`src/rtl/crossbar_if.sv`:
```
// rtl/crossbar_if.sv - port bundle for the 5x5 registered crossbar
interface crossbar_if;
  logic [12:0] control0_in;
  logic [12:0] control1_in;
  logic [12:0] control2_in;
  logic [12:0] control3_in;
  logic [12:0] control4_in;
  logic [7:0]  data0_in;
  logic [7:0]  data1_in;
  logic [7:0]  data2_in;
  logic [7:0]  data3_in;
  logic [7:0]  data4_in;
  logic [14:0] route_config;
  logic [12:0] control0_out;
  logic [12:0] control1_out;
  logic [12:0] control2_out;
  logic [12:0] control3_out;
  logic [12:0] control4_out;
  logic [7:0]  data0_out;
  logic [7:0]  data1_out;
  logic [7:0]  data2_out;
  logic [7:0]  data3_out;
  logic [7:0]  data4_out;

  modport master (
    output control0_in, control1_in, control2_in, control3_in, control4_in,
    output data0_in, data1_in, data2_in, data3_in, data4_in,
    output route_config,
    input  control0_out, control1_out, control2_out, control3_out, control4_out,
    input  data0_out, data1_out, data2_out, data3_out, data4_out
  );

  modport slave (
    input  control0_in, control1_in, control2_in, control3_in, control4_in,
    input  data0_in, data1_in, data2_in, data3_in, data4_in,
    input  route_config,
    output control0_out, control1_out, control2_out, control3_out, control4_out,
    output data0_out, data1_out, data2_out, data3_out, data4_out
  );
endinterface

```
`src/rtl/crossbar.sv`:
```
// rtl/crossbar.sv - 5x5 crossbar, lowest input wins contention, registered outputs
module crossbar (
  input  logic       clk,
  input  logic       rst_n,
  crossbar_if.slave  xb
);
  localparam int NPORT = 5;

  logic [12:0] ctrl_in  [NPORT];
  logic [7:0]  data_in  [NPORT];
  logic [2:0]  route    [NPORT];
  logic [12:0] ctrl_nxt [NPORT];
  logic [7:0]  data_nxt [NPORT];
  logic [12:0] ctrl_q   [NPORT];
  logic [7:0]  data_q   [NPORT];

  assign ctrl_in[0] = xb.control0_in;
  assign ctrl_in[1] = xb.control1_in;
  assign ctrl_in[2] = xb.control2_in;
  assign ctrl_in[3] = xb.control3_in;
  assign ctrl_in[4] = xb.control4_in;
  assign data_in[0] = xb.data0_in;
  assign data_in[1] = xb.data1_in;
  assign data_in[2] = xb.data2_in;
  assign data_in[3] = xb.data3_in;
  assign data_in[4] = xb.data4_in;

  for (genvar i = 0; i < NPORT; i++) begin : g_route
    assign route[i] = xb.route_config[3*i +: 3];
  end

  // Route codes 5..7 never equal an output index, so they fall through to zero.
  // Control and data are taken from the same winner index so they stay paired.
  always_comb begin
    for (int j = 0; j < NPORT; j++) begin
      ctrl_nxt[j] = 13'h0000;
      data_nxt[j] = 8'h00;
      for (int i = NPORT - 1; i >= 0; i--) begin
        if (route[i] == 3'(j)) begin
          ctrl_nxt[j] = ctrl_in[i];
          data_nxt[j] = data_in[i];
        end
      end
    end
  end

  always_ff @(posedge clk or negedge rst_n) begin
    if (!rst_n) begin
      for (int j = 0; j < NPORT; j++) begin
        ctrl_q[j] <= 13'h0000;
        data_q[j] <= 8'h00;
      end
    end else begin
      for (int j = 0; j < NPORT; j++) begin
        ctrl_q[j] <= ctrl_nxt[j];
        data_q[j] <= data_nxt[j];
      end
    end
  end

  assign xb.control0_out = ctrl_q[0];
  assign xb.control1_out = ctrl_q[1];
  assign xb.control2_out = ctrl_q[2];
  assign xb.control3_out = ctrl_q[3];
  assign xb.control4_out = ctrl_q[4];
  assign xb.data0_out    = data_q[0];
  assign xb.data1_out    = data_q[1];
  assign xb.data2_out    = data_q[2];
  assign xb.data3_out    = data_q[3];
  assign xb.data4_out    = data_q[4];
endmodule

```
`src/flat_wrapper.sv`:
```
// flat-port wrapper written by rule: the top's interface ports become plain ports
module crossbar_flat 
  (clk, rst_n, xb_control0_in, xb_control1_in, xb_control2_in, xb_control3_in, xb_control4_in, xb_data0_in, xb_data1_in, xb_data2_in, xb_data3_in, xb_data4_in, xb_route_config, xb_control0_out, xb_control1_out, xb_control2_out, xb_control3_out, xb_control4_out, xb_data0_out, xb_data1_out, xb_data2_out, xb_data3_out, xb_data4_out);
  crossbar_if xb_i ();
  input  logic clk;
  input  logic rst_n;
  input wire logic [$bits(xb_i.control0_in)-1:0] xb_control0_in;
  input wire logic [$bits(xb_i.control1_in)-1:0] xb_control1_in;
  input wire logic [$bits(xb_i.control2_in)-1:0] xb_control2_in;
  input wire logic [$bits(xb_i.control3_in)-1:0] xb_control3_in;
  input wire logic [$bits(xb_i.control4_in)-1:0] xb_control4_in;
  input wire logic [$bits(xb_i.data0_in)-1:0] xb_data0_in;
  input wire logic [$bits(xb_i.data1_in)-1:0] xb_data1_in;
  input wire logic [$bits(xb_i.data2_in)-1:0] xb_data2_in;
  input wire logic [$bits(xb_i.data3_in)-1:0] xb_data3_in;
  input wire logic [$bits(xb_i.data4_in)-1:0] xb_data4_in;
  input wire logic [$bits(xb_i.route_config)-1:0] xb_route_config;
  output wire logic [$bits(xb_i.control0_out)-1:0] xb_control0_out;
  output wire logic [$bits(xb_i.control1_out)-1:0] xb_control1_out;
  output wire logic [$bits(xb_i.control2_out)-1:0] xb_control2_out;
  output wire logic [$bits(xb_i.control3_out)-1:0] xb_control3_out;
  output wire logic [$bits(xb_i.control4_out)-1:0] xb_control4_out;
  output wire logic [$bits(xb_i.data0_out)-1:0] xb_data0_out;
  output wire logic [$bits(xb_i.data1_out)-1:0] xb_data1_out;
  output wire logic [$bits(xb_i.data2_out)-1:0] xb_data2_out;
  output wire logic [$bits(xb_i.data3_out)-1:0] xb_data3_out;
  output wire logic [$bits(xb_i.data4_out)-1:0] xb_data4_out;
  assign xb_i.control0_in = xb_control0_in;
  assign xb_i.control1_in = xb_control1_in;
  assign xb_i.control2_in = xb_control2_in;
  assign xb_i.control3_in = xb_control3_in;
  assign xb_i.control4_in = xb_control4_in;
  assign xb_i.data0_in = xb_data0_in;
  assign xb_i.data1_in = xb_data1_in;
  assign xb_i.data2_in = xb_data2_in;
  assign xb_i.data3_in = xb_data3_in;
  assign xb_i.data4_in = xb_data4_in;
  assign xb_i.route_config = xb_route_config;
  assign xb_control0_out = xb_i.control0_out;
  assign xb_control1_out = xb_i.control1_out;
  assign xb_control2_out = xb_i.control2_out;
  assign xb_control3_out = xb_i.control3_out;
  assign xb_control4_out = xb_i.control4_out;
  assign xb_data0_out = xb_i.data0_out;
  assign xb_data1_out = xb_i.data1_out;
  assign xb_data2_out = xb_i.data2_out;
  assign xb_data3_out = xb_i.data3_out;
  assign xb_data4_out = xb_i.data4_out;
  crossbar u_core (.clk(clk), .rst_n(rst_n), .xb(xb_i));
endmodule
```
`config.mk`:
```
export PLATFORM = asap7
export DESIGN_NAME = crossbar_flat
export DESIGN_NICKNAME = d
export VERILOG_FILES = /design/src/rtl/crossbar_if.sv /design/src/rtl/crossbar.sv /design/src/flat_wrapper.sv
export SDC_FILE = /design/constraint.sdc
export NUM_CORES = 1
export LEC_CHECK = 0
export BUFFER_PORTS_ARGS = -buffer_cell BUFx2_ASAP7_75t_R
export CORE_ASPECT_RATIO = 0.9
export CORE_MARGIN = 2.5
export CORE_UTILIZATION = 54
export CORNER = TC
export CTS_CLUSTER_DIAMETER = 30
export CTS_CLUSTER_SIZE = 25
export DETAILED_ROUTE_END_ITERATION = 7
export PLACE_DENSITY_LB_ADDON = 0.15
export SETUP_SLACK_MARGIN = 15.0
export SYNTH_ARGS = -nofsm -noshare
export SYNTH_HDL_FRONTEND = slang
export SYNTH_SLANG_ARGS = --single-unit
```
`constraint.sdc`:
```
# times in ps, capacitances in fF
create_clock -name clk -period 275 [get_ports clk]
set_input_delay 55 -clock clk [delete_from_list [all_inputs] [get_ports clk]]
set_output_delay 55 -clock clk [all_outputs]
set_load 10 [all_outputs]
```
Yosys cells after proc, flatten, opt, wreduce, memory -nomap -nowiden
Cells that the tools add are included.
{"block": "classes", "n_eq_ne": 20, "mux": 50, "n_reduce_logical": 5}
{"cell": "13-bit 2-to-1 mux", "n": 25}
{"cell": "8-bit 2-to-1 mux", "n": 25}
{"cell": "3-bit by 2-bit == test with 1-bit output, second input constant", "n": 10}
{"cell": "3-bit by 1-bit == test with 1-bit output, second input constant", "n": 5}
{"cell": "3-bit == test, second input constant", "n": 5}
{"cell": "3-bit zero test", "n": 5}
{"block": "word_totals", "in_bits": 122, "ff_bits": 105}

Logic depth before layout (Yosys ltp)
Gate-level depths: netlist of the first run.
{"block": "depth", "word_depth": 6, "depth_mapped": 7, "mapped_depth_nobuf": 5}

Least setup slack after synthesis of the first run
No wires, ideal clock.
{"block": "synth_path", "path_kind": "input to register", "startpoint": "in xb_route_config[7]", "endpoint": "reg u_core.data_q (netlist bit u_core.xb.data0_out[1])", "setup_ps": 8.6, "path_buffers": 2, "arrival_time_ps": 239.8, "path_stages": 7, "setup_slack_ps": 26.5, "path_cell_list": "BUFx3 -> NOR2x1 -> AND2x2 -> BUFx3 -> AO221x1 -> OA211x2 -> AO221x2"}
{"element": "from (decl)", "line": "flat_wrapper.sv:17", "source": "input wire logic [$bits(xb_i.route_config)-1:0] xb_route_config;"}
{"element": "to (signal, indexed assignment)", "line": "crossbar.sv:56", "source": "data_q[j] <= data_nxt[j];"}
{"element": "to (decl)", "line": "crossbar.sv:15", "source": "logic [7:0] data_q [NPORT];"}

Worst setup path in the final report of the first run
{"block": "layout_path", "startpoint": "reg u_core.ctrl_q (netlist bit u_core.xb.control2_out[12])", "endpoint": "out xb_control2_out[12]"}
{"element": "from (decl)", "line": "crossbar.sv:14", "source": "logic [12:0] ctrl_q [NPORT];"}
{"element": "from (signal, indexed assignment)", "line": "crossbar.sv:55", "source": "ctrl_q[j] <= ctrl_nxt[j];"}
{"element": "to (decl)", "line": "flat_wrapper.sv:20", "source": "output wire logic [$bits(xb_i.control2_out)-1:0] xb_control2_out;"}
No word-level cell between the ends.

==> results of run 1 <==
[layout make-up]
type / instances / share of cell area
Multi-Input combinational cell: 446 / 0.409
Sequential cell: 105 / 0.308
Timing Repair Buffer: 284 / 0.171
Inverter: 121 / 0.0410
Tie cell: 105 / 0.0355
Tap cell: 94 / 0.0212
Clock buffer: 10 / 0.00867
Clock inverter: 6 / 0.00631
[stage by stage]
step | utilization | total power [W] | instances | setup TNS [ps]
6_report | 0.702 | 0.00121 | 1171 | 0
5_1_grt | 0.702 | 0.00124 | 1171 | 0
4_1_cts | 0.702 | 0.00121 | 1171 | 0
3_5_place_dp | 0.691 | 0.000962 | 1152 | -340
3_3_place_gp | 0.691 | 0.000961 | 1152 | -253
2_1_floorplan | - | 0.000804 | 851 | 0
[final timing paths]
| path | from | end | slack, ps | cells past startpoint |
|---|---|---|---|---|
| max in group asynchronous | rst_n | u_core.xb.data1_out[5] | 169 | 4 |
| worst min-delay path | xb_data1_in[5] | u_core.xb.data2_out[5] | 7 | 2 |
| worst max-delay path | u_core.xb.control2_out[12] | xb_control2_out[12] | 32 | 2 |
| min in group asynchronous | rst_n | u_core.xb.control4_out[6] | 15 | 3 |
[sequential cells by signal, indices dropped and copies added, names as in the netlist]
register                flops
u_core.xb.data4_out         8
u_core.xb.control0_out     13
u_core.xb.data1_out         8
u_core.xb.control3_out     13
u_core.xb.control2_out     13
u_core.xb.control4_out     13
u_core.xb.data3_out         8
u_core.xb.control1_out     13
u_core.xb.data0_out         8
u_core.xb.data2_out         8
[cells in the mapped netlist, types with 2 or more instances]
cell type / number
BUFx2: 66
AOI21x1: 3
OR3x1: 11
AND2x2: 28
BUFx3: 4
AO221x1: 141
INVx1: 120
AO21x1: 62
AND3x1: 12
BUFx6f: 4
AND4x1: 2
OA211x2: 43
OA21x2: 62
AO221x2: 6
OR4x1: 2
NOR2x1: 7
DFFASRHQNx1: 105
OA33x2: 2
AO22x1: 62
[cells by family (layout without fill, tap and decap cells)]
| family | after synthesis | in the layout | share of synthesized area |
|---|---|---|---|
| other | 1 | 105 | 0.000421 |
| flip-flops | 105 | 105 | 0.383 |
| AO/OA/AOI/OAI | 382 | 382 | 0.455 |
| buffers and inverters | 195 | 421 | 0.106 |
| AND/OR/NAND/NOR | 64 | 64 | 0.0545 |
[power by group through the flow]
| stage | clock (W) | sequential [W] | combinational (W) |
|---|---|---|---|
| 2_1_floorplan | 0 | 0.000409 | 0.000396 |
| 3_3_place_gp | 0 | 0.000411 | 0.000550 |
| 3_5_place_dp | 0 | 0.000411 | 0.000551 |
| 4_1_cts | 0.000256 | 0.000400 | 0.000554 |
| 5_1_grt | 0.000269 | 0.000402 | 0.000573 |
| 6_report | 0.000257 | 0.000400 | 0.000556 |
[routing by layer]
metal / share of wire / routed length [um]
M2: 0.28 / 1020
M3: 0.40 / 1470
M4: 0.23 / 834
M5: 0.098 / 361
M6: 0.00054 / 2
M7: 0 / 0
[repair_timing]
action	CTS	global route
gates resized for setup	0	0
hold buffers	3	0
endpoints found under the hold margin	20	0
setup endpoints to repair	0	0
==> impl_metrics.tcl, run 1 <==
set metrics [dict create \
    cts_tree "done" \
    use_m2 0.252 \
    synth_ff_type "DFFASRHQNx1" \
    cp.arrival_ps 188 \
    syn_to_final_growth_pct 24.7 \
    globalRoutem4Util 0.0710 \
    crit_fanout 1 \
    yosys-top-cells-area "DFFASRHQNx1 38%, AO221x1 20%, AO22x1 7.8%" \
    via_count 10179 \
    crit_path_start_kind "flip-flop" \
    yosys.area.top_type_share 0.383 \
    drc 0 \
    final_common_cell "BUFx2" \
    nets 1194 \
    die_h_um 18.2 \
    grt_pass1_vias 8576 \
    rsz0062_at_grt "no" \
    grt_pass1_wl_mm 5.27 \
    postCtsSetupRepairBufs 0 \
    pwr_density_cell_nw_per_um2 9370 \
    grt_max_degree 46 \
    top_usage_layer "M2" \
    path_clk_slew_ps 35 \
    fmax_mhz 4110 \
    maxSlewViolCount 0 \
    worstMarginPinSlew_ps 155 \
    hold_viol 0 \
    dpl_cell_area_um2 127 \
    yosys_register_bits 105 \
    initial_core_util 0.563 \
    multi_input_area_um2 52.9 \
    outcome "finished clean" \
    holdWs_ps 6.75 \
    dieArea_um2 356 \
    p_sw_w 0.000544 \
    worst_path_dominant_cell_family "flip-flops" \
    wl_per_cell_um 3.15 \
    place_ws_ps -17.8 \
    track_usage 0.120 \
    crit_chain "INVx1, BUFx2" \
    drt_wl_total_mm 3.69 \
    design_area_um2 129 \
    synthArstFlopShare 1.00 \
    drv_cap 0 \
    swShare 0.449 \
    fillers 1074 \
    synth_cells 747 \
    p_int_w 0.000668 \
    diodes 0 \
    max-slew-margin-rel 0.515 \
    hp-class "primary input to flip-flop" \
    ant_nets 0 \
    die_w_um 19.6 \
    finalWorstSetupSlack_ps 31.8 \
    p_comb_frac 0.458 \
    grt_use_m3 0.205 \
    drt-initial-drc-count 495 \
    clockBufferDepth 2 \
    numCtsBuffers 9 \
    seqCellArea_um2 39.8 \
    synth_area_um2 104 \
    path_class "flip-flop to output port" \
    required_ps 220 \
    overflow 0 \
    coreArea_um2 184 \
    portBuffers 226 \
    via_per_inst 8.69 \
    root_buffer "BUFx4" \
    min_period_ps 243 \
    synth_top_area_cell "DFFASRHQNx1" \
    ir_drop_uv 3700 \
    leakage_nw 91.3 \
    setup_viol 0 \
    path_buf_inv 2 \
    period_share 0.884 \
    first_pass_iters 5 \
    clockPowerShare 0.212 \
    hpwlAfterDp_mm 2.69 \
    syn_area_per_cell_um2 0.139 \
    layout_common_cells "228 x BUFx2, 141 x AO221x1, 120 x INVx1, 105 x DFFASRHQNx1, 105 x TIEHIx1" \
    seq_power_share 0.330 \
    worst_setup_path_end_kind "output port" \
    gp_congestion 0.618 \
    clock_sinks 105 \
    drive_gt1_frac 0.412 \
    yosysUniqueCellTypes 24 \
    slowest_delay_ps 66 \
    fp-row-count 47 \
    yosysWarnings 1 \
    cts_htree_levels 3 \
    slowest_stage "DFFASRHQNx1" \
    ios 227 \
    yosysSeqAreaShare 0.383 \
]
(Power assumes the default switching activity.)
==> run 2: changes to the inputs <==
--- a/config.mk
+++ b/config.mk
@@ -14,6 +14,7 @@
 export CTS_CLUSTER_SIZE = 25
 export DETAILED_ROUTE_END_ITERATION = 7
 export PLACE_DENSITY_LB_ADDON = 0.15
+export REMOVE_ABC_BUFFERS = 1
 export SETUP_SLACK_MARGIN = 15.0
 export SYNTH_ARGS = -nofsm -noshare
 export SYNTH_HDL_FRONTEND = slang
==> run 2 against run 1 <==
Maximum frequency is 0.91% lower. Sequential share of layout area hardly changed. Cell count is 0.51% higher. Routed wire length is 2.7% higher. Critical path depth stayed put. Critical path type unchanged. Highest routed layer unchanged.
==> impl_metrics.tcl, run 2 (synthesis gave the netlist of run 1 again) <==
set metrics [dict create \
    outcome "finished clean" \
    cts_htree_levels 3 \
    fp-row-count 47 \
    numCtsBuffers 9 \
    die_h_um 18.2 \
    leakage_nw 91.7 \
    fmax_mhz 4070 \
    drc 0 \
    wl_per_cell_um 3.22 \
    drt_wl_total_mm 3.79 \
    cts_tree "done" \
    die_w_um 19.6 \
    coreArea_um2 184 \
    crit_fanout 1 \
    path_clk_slew_ps 31 \
    first_pass_iters 6 \
    root_buffer "BUFx4" \
    ant_nets 0 \
    postLayoutCoreUtil 0.703 \
    grt_pass1_vias 8789 \
    drive_gt1_frac 0.416 \
    pwr_density_cell_nw_per_um2 9140 \
    grt_pass1_wl_mm 5.33 \
    min_period_ps 245 \
    diodes 0 \
    period_share 0.893 \
    overflow 0 \
    rsz0062_at_grt "no" \
    holdWs_ps 5.88 \
    via_count 10295 \
    slowest_stage "DFFASRHQNx1" \
    slowest_delay_ps 68 \
    clockBufferDepth 2 \
    postCtsSetupRepairBufs 0 \
    nets 1201 \
    hold_viol 0 \
    cts_hold_buf 1 \
    hp-class "primary input to asynchronous set/reset pin" \
    cp.arrival_ps 190 \
    required_ps 220 \
    layout_common_cells "227 x BUFx2, 141 x AO221x1, 120 x INVx1, 105 x DFFASRHQNx1, 105 x TIEHIx1" \
    via_per_inst 8.75 \
    path_class "flip-flop to output port" \
    portBuffers 226 \
    ir_drop_uv 3620 \
    crit_path_start_kind "flip-flop" \
    gp_congestion 0.603 \
    tns_ps 0 \
    worstMarginPinSlew_ps 121 \
    maxSlewViolCount 0 \
    track_usage 0.122 \
    drt-initial-drc-count 474 \
    drv_cap 0 \
    setup_viol 0 \
    hpwlAfterDp_mm 2.77 \
    final_common_cell "BUFx2" \
    max-slew-margin-rel 0.621 \
    cts_resized 0 \
    ios 227 \
    worst_setup_path_end_kind "output port" \
    clock_sinks 105 \
    dieArea_um2 356 \
    crit_chain "INVx1, BUFx2" \
    syn_to_final_growth_pct 24.8 \
    grt_max_degree 33 \
    initial_core_util 0.563 \
]
==> run 2: cell count changes in the layout (fill, tap and decap cells not counted) <==
cell / previous run / this run
BUFx10: 1 / 0
INVx4: 1 / 2
BUFx3: 45 / 54
BUFx2: 228 / 227
INVx6: 2 / 0
INVx3: 2 / 3
CKINVDCx6p67: 1 / 0
==> run 2: critical path, delay by kind of cell (launching register included) <==
kind                   cells  cell delay (ps)
buffers and inverters      2               52
flip-flops                 1               68
==> run 2: metrics by stage <==
step	instance area [um^2]	std cells	worst slack, ps	total power (W)
after global routing	130	1177	24.0	0.00121
after CTS	130	1177	31.3	0.00118
after floorplan	103	777	-17.1	0.000788
after global placement	128	1161	3.69	0.000965
final	130	1177	29.5	0.00118
after detailed placement	128	1161	0.764	0.000967
==> run 2: cell type report <==
class | count | area, um^2
fill | 1018 | 54.8
multi-input combinational | 446 | 52.9
sequential | 105 | 39.8
timing repair buffer | 291 | 22.8
inverter | 121 | 5.31
tie | 105 | 4.59
tap | 94 | 2.74
clock buffer | 10 | 0.991
clock inverter | 5 | 0.394
==> run 2: layer usage <==
| metal | GRT usage | routed length, um | share of wire |
|---|---|---|---|
| M6 | 0 | 1 | 0.00026 |
| M5 | 0.0566 | 320 | 0.084 |
| M7 | 0 | 0 | 0 |
| M3 | 0.233 | 1660 | 0.44 |
| M2 | 0.241 | 915 | 0.24 |
| M4 | 0.0720 | 893 | 0.24 |
==> run 2: worst max-delay path by stage <==
stage                                          from                        end  slack [ps]  cells past startpoint
after floorplan                 xb_route_config[10]  u_core.xb.control3_out[0]         -17                      5
after global placement          xb_route_config[11]  u_core.xb.control0_out[7]           4                      7
after detailed placement        xb_route_config[10]  u_core.xb.control2_out[9]         0.8                      7
after CTS                 u_core.xb.control2_out[2]         xb_control2_out[2]          31                      2
after global routing      u_core.xb.control0_out[3]         xb_control0_out[3]          24                      2
final                     u_core.xb.control0_out[3]         xb_control0_out[3]          30                      2
==> run 2: where the power goes <==
part	internal, W	total, W	switching (W)
logic	0.000197	0.000558	0.000362
clock network	0.0000711	0.000224	0.000153
registers	0.000386	0.000401	0.0000153
==> run 3: changes to the inputs <==
--- a/config.mk
+++ b/config.mk
@@ -13,7 +13,7 @@
 export CTS_CLUSTER_DIAMETER = 30
 export CTS_CLUSTER_SIZE = 25
 export DETAILED_ROUTE_END_ITERATION = 7
-export PLACE_DENSITY_LB_ADDON = 0.15
+export PLACE_DENSITY_LB_ADDON = 0.3
 export REMOVE_ABC_BUFFERS = 1
 export SETUP_SLACK_MARGIN = 15.0
 export SYNTH_ARGS = -nofsm -noshare
==> run 3 against run 2 <==
Routed wire length decreased by 1.3%. Setup slack better by 1.3 ps. Maximum frequency up 0.53%. Critical path type unchanged. Combinational power about the same.
==> impl_metrics.tcl, run 3 (synthesis gave the netlist of run 1 again) <==
set metrics [dict create \
    die_h_um 18.2 \
    root_buffer "BUFx4" \
    grt_max_degree 36 \
    numCtsBuffers 9 \
    drt_wl_total_mm 3.75 \
    layout_common_cells "228 x BUFx2, 141 x AO221x1, 120 x INVx1, 105 x DFFASRHQNx1, 105 x TIEHIx1" \
    portBuffers 226 \
    hold_viol 0 \
    maxSlewViolCount 0 \
    postCtsSetupRepairBufs 0 \
    path_clk_slew_ps 32 \
    cts_htree_levels 3 \
    ios 227 \
    pwr_density_cell_nw_per_um2 9340 \
    worstSetupPathDepth 2 \
    initial_core_util 0.563 \
    crit_path_start_kind "flip-flop" \
    required_ps 220 \
    cp.arrival_ps 189 \
    crit_fanout 1 \
    drive_gt1_frac 0.413 \
    ant_nets 0 \
    leakage_nw 92.0 \
    fmax_mhz 4100 \
    cts_resized 0 \
    hpwlAfterDp_mm 2.76 \
    clockBufferDepth 2 \
    slowest_delay_ps 69 \
    grt_pass1_wl_mm 5.27 \
    final_common_cell "BUFx2" \
    cts_tree "done" \
    diodes 0 \
    worst_path_dominant_cell_family "flip-flops" \
    outcome "finished clean" \
    min_period_ps 244 \
    ir_drop_uv 2930 \
    die_w_um 19.6 \
    fp-row-count 47 \
    wl_per_cell_um 3.19 \
    path_class "flip-flop to output port" \
    slowest_stage "DFFASRHQNx1" \
    max-slew-margin-rel 0.652 \
    cts_hold_buf 1 \
    drv_cap 0 \
    gp_congestion 0.616 \
    crit_chain "INVx1, BUFx2" \
    overflow 0 \
    track_usage 0.121 \
    worst_setup_path_end_kind "output port" \
    grt_pass1_vias 8810 \
    nets 1196 \
    syn_to_final_growth_pct 24.8 \
    drt-initial-drc-count 707 \
    worstMarginPinSlew_ps 111 \
    coreArea_um2 184 \
    dieArea_um2 356 \
    hp-class "primary input to asynchronous set/reset pin" \
    first_pass_iters 5 \
    postLayoutCoreUtil 0.703 \
    via_per_inst 8.75 \
    tns_ps 0 \
    drc 0 \
    via_count 10258 \
    path_buf_inv 2 \
    period_share 0.888 \
    setup_viol 0 \
    clock_sinks 105 \
    rsz0062_at_grt "no" \
]
-- run 3: cell types whose count changed in the layout (fill, tap and decap cells not counted) --
cell,previous run,this run
BUFx2,227,228
BUFx3,54,46
BUFx6f,11,14
BUFx8,0,2
INVx3,3,0
INVx4,2,1
INVx5,0,2
-- run 3: report_power, final --
group / switching [W] / total (W) / internal (W)
registers: 0.0000156 / 0.000401 / 0.000386
clock network: 0.000154 / 0.000251 / 0.0000972
logic: 0.000361 / 0.000557 / 0.000196
-- run 3: per-layer routing --
layer / wire length, um / vias to the layer above / track usage
M7: 2 / - / 0.000805
M4: 937 / 263 / 0.0683
M1: - / 3418 / -
M2: 926 / 5022 / 0.252
M3: 1520 / 1537 / 0.213
M6: 9 / 2 / 0
M5: 347 / 16 / 0.0642
-- run 3: final timing paths --
path                                   startpoint                    endpoint  slack, ps
worst max-delay path       u_core.xb.data2_out[5]             xb_data2_out[5]         31
worst min-delay path                        rst_n   u_core.xb.control4_out[1]          2
max in group asynchronous                   rst_n  u_core.xb.control2_out[10]        184
min in group clk                xb_control1_in[9]   u_core.xb.control2_out[9]         10
-- run 3: metrics by stage --
| stage | power, W | setup WS, ps | instances | hold WS (ps) | area [um^2] |
|---|---|---|---|---|---|
| after floorplan | 0.000788 | -17.1 | 777 | 33.8 | 103 |
| after global routing | 0.00124 | 25.5 | 1173 | 1.03 | 130 |
| after CTS | 0.00121 | 32.1 | 1173 | 4.43 | 130 |
| after detailed placement | 0.000965 | -0.0246 | 1156 | 67.9 | 128 |
| final | 0.00121 | 30.8 | 1173 | 1.75 | 130 |
| after global placement | 0.000962 | 0.581 | 1156 | 68.3 | 128 |
-- run 3: layout make-up --
| type | count | area [um^2] |
|---|---|---|
| Tap cell | 94 | 2.74 |
| Tie cell | 105 | 4.59 |
| Sequential cell | 105 | 39.8 |
| Clock inverter | 3 | 0.292 |
| Multi-Input combinational cell | 446 | 52.9 |
| Fill cell | 1010 | 54.7 |
| Timing Repair Buffer | 286 | 22.5 |
| Clock buffer | 13 | 1.41 |
| Inverter | 121 | 5.31 |
